<file path="config.mk">
export PLATFORM = asap7
export DESIGN_NAME = block_serializer_flat
export DESIGN_NICKNAME = d
export VERILOG_FILES = /design/src/rtl/block_serializer_if.sv /design/src/rtl/block_serializer.sv /design/src/flat_wrapper.sv
export SDC_FILE = /design/constraint.sdc
export NUM_CORES = 2
export LEC_CHECK = 0
export BUFFER_PORTS_ARGS = -buffer_cell BUFx2_ASAP7_75t_R
export CORE_ASPECT_RATIO = 1.2
export CORE_MARGIN = 1.2
export CORE_UTILIZATION = 60
export CORNER = WC
export DETAILED_ROUTE_END_ITERATION = 8
export MAX_ROUTING_LAYER = M5
export PLACE_DENSITY_LB_ADDON = 0.25
export SYNTH_ARGS = -nofsm -noshare
export SYNTH_HDL_FRONTEND = slang
export SYNTH_SLANG_ARGS = --single-unit
</file>
<file path="constraint.sdc">
# times in ps, capacitances in fF
create_clock -name clk -period 4900 [get_ports clk]
set_input_delay 245 -clock clk [delete_from_list [all_inputs] [get_ports clk]]
set_output_delay 245 -clock clk [all_outputs]
set_load 0.5 [all_outputs]
</file>
<file path="src/rtl/block_serializer_if.sv">
// Block-to-byte link: a parallel block goes in, a byte stream with last-byte marker comes out.
// The master drives the block source and the byte sink; the slave is the serializer.
interface block_serializer_if #(
    parameter int WIDTH = 352
) ();
    logic             in_valid;
    logic [WIDTH-1:0] in_state;
    logic             in_ready;
    logic             out_valid;
    logic [7:0]       out_data;
    logic             out_ready;
    logic             out_last;
    logic             busy;

    modport master (
        output in_valid, in_state, out_ready,
        input  in_ready, out_valid, out_data, out_last, busy
    );

    modport slave (
        input  in_valid, in_state, out_ready,
        output in_ready, out_valid, out_data, out_last, busy
    );
endinterface

</file>
<file path="src/rtl/block_serializer.sv">
// Double-buffered block serializer: a hold register catches the next block while the
// shifter streams the current one MSB byte first, so consecutive blocks leave back-to-back.

// One byte lane of the hold/shift storage. Lane NBYTES-1 carries the byte on the wire.
module block_serializer_lane (
    input  logic       clk,
    input  logic       rst,
    input  logic       load_hold,
    input  logic       load_shift,
    input  logic       shift_en,
    input  logic [7:0] in_byte,
    input  logic [7:0] shift_in,
    output logic [7:0] shift_byte
);
    logic [7:0] hold_byte;

    always_ff @(posedge clk or posedge rst) begin
        if (rst) begin
            hold_byte  <= '0;
            shift_byte <= '0;
        end else begin
            if (load_hold)
                hold_byte <= in_byte;
            // a new block replaces whatever was left in the shifter
            if (load_shift)
                shift_byte <= hold_byte;
            else if (shift_en)
                shift_byte <= shift_in;
        end
    end
endmodule

module block_serializer #(
    parameter int WIDTH = 352
) (
    input  logic               clk,
    input  logic               rst,
    block_serializer_if.slave  bus
);
    localparam int NBYTES = WIDTH / 8;
    localparam int CW     = $clog2(NBYTES + 1);

    generate
        if ((WIDTH % 8) != 0 || WIDTH < 8) begin : g_width_chk
            $error("block_serializer: WIDTH must be a positive multiple of 8");
        end
    endgenerate

    logic                       hold_full;
    logic [CW-1:0]              cnt;
    logic [NBYTES-1:0][7:0]     in_bytes;
    logic [NBYTES-1:0][7:0]     shift_bytes;
    logic [NBYTES-1:0][7:0]     shift_in;
    logic                       accept;
    logic                       byte_hs;
    logic                       shifter_free;
    logic                       transfer;

    // packed byte index NBYTES-1 is the MSB byte, i.e. the first one sent
    assign in_bytes = bus.in_state;
    assign shift_in = {shift_bytes[NBYTES-2:0], 8'h00};

    assign accept       = bus.in_valid & ~hold_full;
    assign byte_hs      = (cnt != '0) & bus.out_ready;
    assign shifter_free = (cnt == '0) | ((cnt == CW'(1)) & byte_hs);
    assign transfer     = hold_full & shifter_free;

    block_serializer_lane u_lane [NBYTES-1:0] (
        .clk        (clk),
        .rst        (rst),
        .load_hold  (accept),
        .load_shift (transfer),
        .shift_en   (byte_hs),
        .in_byte    (in_bytes),
        .shift_in   (shift_in),
        .shift_byte (shift_bytes)
    );

    always_ff @(posedge clk or posedge rst) begin
        if (rst) begin
            hold_full <= 1'b0;
            cnt       <= '0;
        end else begin
            // accept needs an empty hold register, so it never coincides with transfer
            if (accept)
                hold_full <= 1'b1;
            if (transfer) begin
                hold_full <= 1'b0;
                cnt       <= CW'(NBYTES);
            end else if (byte_hs) begin
                cnt       <= cnt - CW'(1);
            end
        end
    end

    assign bus.in_ready  = ~hold_full;
    assign bus.out_valid = (cnt != '0);
    assign bus.out_data  = shift_bytes[NBYTES-1];
    assign bus.out_last  = (cnt == CW'(1));
    assign bus.busy      = hold_full | (cnt != '0);
endmodule
</file>
<file path="src/flat_wrapper.sv">
// flat-port wrapper written by rule: the top's interface ports become plain ports
module block_serializer_flat 
#(
    parameter int WIDTH = 352
)
  (clk, rst, bus_in_valid, bus_in_state, bus_out_ready, bus_in_ready, bus_out_valid, bus_out_data, bus_out_last, bus_busy);
  block_serializer_if #(.WIDTH(WIDTH)) bus_i ();
  input  logic clk;
  input  logic rst;
  input wire logic [$bits(bus_i.in_valid)-1:0] bus_in_valid;
  input wire logic [$bits(bus_i.in_state)-1:0] bus_in_state;
  input wire logic [$bits(bus_i.out_ready)-1:0] bus_out_ready;
  output wire logic [$bits(bus_i.in_ready)-1:0] bus_in_ready;
  output wire logic [$bits(bus_i.out_valid)-1:0] bus_out_valid;
  output wire logic [$bits(bus_i.out_data)-1:0] bus_out_data;
  output wire logic [$bits(bus_i.out_last)-1:0] bus_out_last;
  output wire logic [$bits(bus_i.busy)-1:0] bus_busy;
  assign bus_i.in_valid = bus_in_valid;
  assign bus_i.in_state = bus_in_state;
  assign bus_i.out_ready = bus_out_ready;
  assign bus_in_ready = bus_i.in_ready;
  assign bus_out_valid = bus_i.out_valid;
  assign bus_out_data = bus_i.out_data;
  assign bus_out_last = bus_i.out_last;
  assign bus_busy = bus_i.busy;
  block_serializer #(.WIDTH(WIDTH)) u_core (.clk(clk), .rst(rst), .bus(bus_i));
endmodule
</file>
After elaboration in Yosys (flattened, before gate mapping)
Cells that the tools add are included.
{ "totals": {"ff_bits": 711, "input_bits": 356, "output_inout_bits": 12, "elab_cells": 195} }
{ "classes": {"n_addsub": 1, "eq_ne": 1, "n_mux": 92, "n_bitwise": 7, "n_reduce_logical": 4} }
{ "op_table": {"columns": ["op", "count"], "rows": [
  ["$mux 8", 88],
  ["$mux 6", 2],
  ["$eq 6x1->1 const B", 1],
  ["$logic_not 6->1", 1],
  ["$reduce_bool 6->1", 1],
  ["$sub 6x1->6 const B", 1],
  ["$and 1x1->1", 4],
  ["$reduce_bool 2->1", 2],
  ["$mux 1", 2],
  ["$or 1x1->1", 2],
  ["$not 1->1", 1]
]} }

Logic depth before layout (Yosys ltp)
{ "depth": {"depth_word": 6, "depth_mapped": 8, "mapped_depth_nobuf": 5} }

Modules after synthesis
A second synthesis with hierarchy kept.
{ "hier_totals": {"cells_unflattened": 3308, "hier_area_um2": 524.880} }
{ "by_module_without_submodules": {"columns": ["mod", "n_inst", "cells_per_inst", "area_each_um2", "seq_area_each_um2"], "rows": [
  ["block_serializer_lane", 44, 74, 11.766, 6.065],
  ["block_serializer", 1, 52, 7.173, 2.654]
]} }

Worst setup path after synthesis
OpenSTA, ideal clock, no wires.
{ "synth_path": {"kind": "reg-to-output", "start": "register u_core.cnt[2]", "end": "output port bus_busy", "arrival_time_ps": 345.0, "required_ps": 4655.0, "path_slack_ps": 4310.0, "stages_incl_launch_ff": 6, "path_buffers": 2, "cell_sequence": "DFFASRHQNx1 > AND5x2 > AND3x4 > INVx2 > BUFx3 > BUFx2"} }
{ "synth_between": {"elab_chain_len": 2} }
{ "synth_lines": {"columns": ["item", "line", "text"], "rows": [
  ["start, declared", "block_serializer.sv:50", "logic [CW-1:0] cnt;"],
  ["start signal, assigned", "block_serializer.sv:89", "cnt <= CW'(NBYTES);"],
  ["start signal, assigned", "block_serializer.sv:91", "cnt <= cnt - CW'(1);"],
  ["$reduce_bool 6->1", "block_serializer.sv:100", "assign bus.busy = hold_full | (cnt != '0);"],
  ["$or 1x1->1", "block_serializer.sv:100", null],
  ["end, declared", "flat_wrapper.sv:17", "output wire logic [$bits(bus_i.busy)-1:0] bus_busy;"]
]} }
Every way passes these cells.

Worst setup path in the final report
{ "layout_path": {"start": "register u_core.cnt[2]", "end": "register u_core.u_lane[7].shift_byte[5]"} }
{ "layout_between": {"elab_chain_len": 6, "word_cells_on_any_way": 9, "cone_classes": "eq/ne: 1; mux: 1; bitwise: 4; reduce/logical: 3"} }
{ "layout_lines": {"columns": ["item", "line", "text"], "rows": [
  ["$reduce_bool 6->1", "block_serializer.sv:64", "assign byte_hs = (cnt != '0) & bus.out_ready;"],
  ["$and 1x1->1", "block_serializer.sv:64", null],
  ["$and 1x1->1", "block_serializer.sv:65", "assign shifter_free = (cnt == '0) | ((cnt == CW'(1)) & byte_hs);"],
  ["$or 1x1->1", "block_serializer.sv:65", null],
  ["$and 1x1->1", "block_serializer.sv:66", "assign transfer = hold_full & shifter_free;"],
  ["$mux 8 / $reduce_bool 2->1 (equally long branches)", null, null],
  ["end signal, assigned", "block_serializer.sv:26", "shift_byte <= hold_byte;"],
  ["end signal, assigned", "block_serializer.sv:28", "shift_byte <= shift_in;"],
  ["end, declared", "block_serializer.sv:13", "output logic [7:0] shift_byte"]
]} }
Several ways; a longest one is shown, not always the timed one.
A chain may end at the register's enable or synchronous reset.

==> metrics.cfg <==
[grt]
grt_pass1_vias = 30110
grt_max_degree = 111
overflow = 0
grt_first_pass_wirelength_um = 16400
grt.total_usage_pct = 16.44

[pwr]
vdd_ir_drop_max_v = 0.0005804
switching_share_pct = 30.67
p_switching_uw = 166.9
p_clk_share_pct = 18.2
comb_power_share_pct = 32.9
p_per_area_nw_per_um2 = 968.9
p_leak_uw = 5.568
cell_internal_pwr_uw = 371.7
p_seq_share_pct = 48.9

[layout]
syn_to_final_growth_pct = 12.28
fin_util_pct = 68.20
layout-drive-gt1-share_pct = 21.12
num-nets-final = 4371
num_antenna_cells = 0

[route]
drt.antenna.violating_nets = 0
drt_first_iter_violations = 1157
drt_pass1_iterations = 5
wl_m3_um = 5307
wl_m2_um = 3656
drc_errors = 0
top_layer = M5
via_per_inst = 7.814
wirelength_um = 10580
avgRoutedWirePerCell_um = 2.439
vias = 33870
m4_length_um = 1229

[yosys]
synth_seq_cells = 711
syn_area_per_cell_um2 = 0.1581
synthArstFlopShare_pct = 100.0
synth_common_cells = DFFASRHQNx1, AO21x1, NAND2x1
synthTopCellsByArea = DFFASRHQNx1, AO21x1, OAI21x1
netlist_area_um2 = 500.3
ys_warn_count = 1
post_synth_num_cell_types = 27
synth_most_common_cell = DFFASRHQNx1
yosys.area.top_type = DFFASRHQNx1
synth_top_area_share_pct = 53.88
ys_seq_area_share_pct = 53.88
synth_flop_cell = DFFASRHQNx1
syn_inst = 3164

[placed_design]
place.gp.congestion = 0.6086
portBuffers = 367
dp_hpwl_um = 6759

[sta]
rsz0062_at_grt = false
slew_violations = 67
clock.fmax_mhz = 894.1
fin_crit_sh_pct = 22.82
max_slew_margin_pct = -8.323
finalSetupTns_ps = 0
worst_slew_pin_slew_ps = 346.6
fin_skew_ps = 14.13
finalSetupViolCount = 0
hold_violations = 0
fin_crit_ps = 1118

[floorplanning]
start_util_pct = 60.74
dieArea_um2 = 978.7
die_y_um = 34.03
die_x_um = 28.76
io_pins = 368
core_um2 = 823.7
fp-row-count = 116

[cts]
postCtsSetupBuffers = 0
cts_root_buf = BUFx8
cts_tree = done
numCtsBuffers = 40
clkLatencyLatePin_ps = 141
cts.clk_slew.worst_paths_ps = 27
cts_resized = 0
cts_buffer_depth = 3
clock-sinks = 711
cts.hold.buffers_added = 0
htree_num_levels = 2

[setup_path]
r2r_slack_ps = 3782
path_class = reg -> reg
crit_arrival_ps = 1238
critPathCaptureType = flop
cp_max_fo = 60
required_ps = 5019
start_kind = flop

[hold_path]
min-delay-path-class = reg -> reg

[run_status]
failed_checks = max-slew violations
status = complete, but fails checks

[run]
maxCapViolCount = 0

-- power groups by stage --
stage | clock network (uW) | logic (uW) | registers [uW]
floorplan | 0 | 165 | 264
detailed placement | 0 | 177 | 268
CTS | 99.6 | 178 | 266
finish | 99.1 | 179 | 266
global route | 103 | 187 | 269
global placement | 0 | 174 | 268
-- flip-flops by register name, indices dropped and copies added, names as in the netlist --
register and cells:
u_core.u_lane.hold_byte 352, u_core.u_lane.shift_byte 352, u_core.hold_full 1, u_core.cnt 6
-- per-stage QoR --
step                      area, um2  hold slack, ps  cells  worst slack (ps)  power [uW]
after global placement        543.7           82.78   4261              3789       442.1
after detailed placement      543.7           83.35   4261              3782       444.8
final                         561.7           74.65   4335              3782       544.2
after floorplan               531.3           79.54   3874              1150       428.3
after global routing          561.7           80.59   4335              3737       560.1
after CTS                     560.4           77.48   4332              3774       543.2
-- worst max-delay path, stage by stage, from the launching register on --
cell and delay (ps):
DFFASRHQNx1 122, AND5x2 116, BUFx5 107, AO21x2 110
NAND2x2 115, BUFx5 139, BUFx5 160, BUFx2 151
OAI21x1 33
-- logic make-up (layout without fill, tap and decap cells) --
kind of cell | after synthesis | after routing | share of synthesized area (%)
AO/OA/AOI/OAI | 1400 | 1400 | 27.65
buffers and inverters | 333 | 503 | 5.782
flip-flops | 711 | 711 | 53.88
other | 1 | 711 | 0.008744
AND/OR/NAND/NOR | 719 | 719 | 12.68
-- path summary, 6_finish.rpt --
path | from | end | depth (start not counted)
worst max register to register | u_core.cnt[2] | u_core.u_lane[7].shift_byte[5] | 8
worst min-delay path | u_core.u_lane[0].hold_byte[4] | u_core.u_lane[0].shift_byte[4] | 1
worst max-delay path | u_core.cnt[2] | u_core.u_lane[7].shift_byte[5] | 8
min in group asynchronous | rst | u_core.u_lane[15].shift_byte[0] | 2
max in group asynchronous | rst | u_core.u_lane[1].shift_byte[4] | 5
worst min register to register | u_core.u_lane[0].hold_byte[4] | u_core.u_lane[0].shift_byte[4] | 1
-- per-layer routing --
layer	vias up	track usage (%)
M1	11960	-
M2	19020	31.74
M3	2616	25.25
M4	280	2.520
M5	0	2.783
M6	0	-
M7	-	-
-- cells in the final DEF, fill, tap and decap left out, types with 3 or more instances in the layout --
cell type	netlist	routed
BUFx3	11	5
DFFASRHQNx1	711	711
OA21x2	356	356
OAI22x1	9	9
INVx3	0	6
BUFx16f	0	36
BUFx6f	8	6
AND3x1	342	342
INVx1	15	13
BUFx8	0	12
INVx4	0	4
OAI21x1	343	343
OR3x1	3	3
AO21x1	688	687
BUFx24	0	3
AND4x1	4	4
BUFx5	0	29
BUFx2	275	379
TIEHIx1	1	711
NAND2x1	361	359
BUFx10	0	8
-- cell type report --
cell class / count / area, um2
clock buffer: 62 / 15.72
multi-input combinational: 2119 / 201.9
tie: 711 / 31.10
inverter: 16 / 0.8602
fill: 4293 / 261.9
tap: 291 / 8.486
timing repair buffer: 416 / 33.20
clock inverter: 9 / 0.9331
sequential: 711 / 269.5
Note: power is estimated with default switching activity, not from simulation.
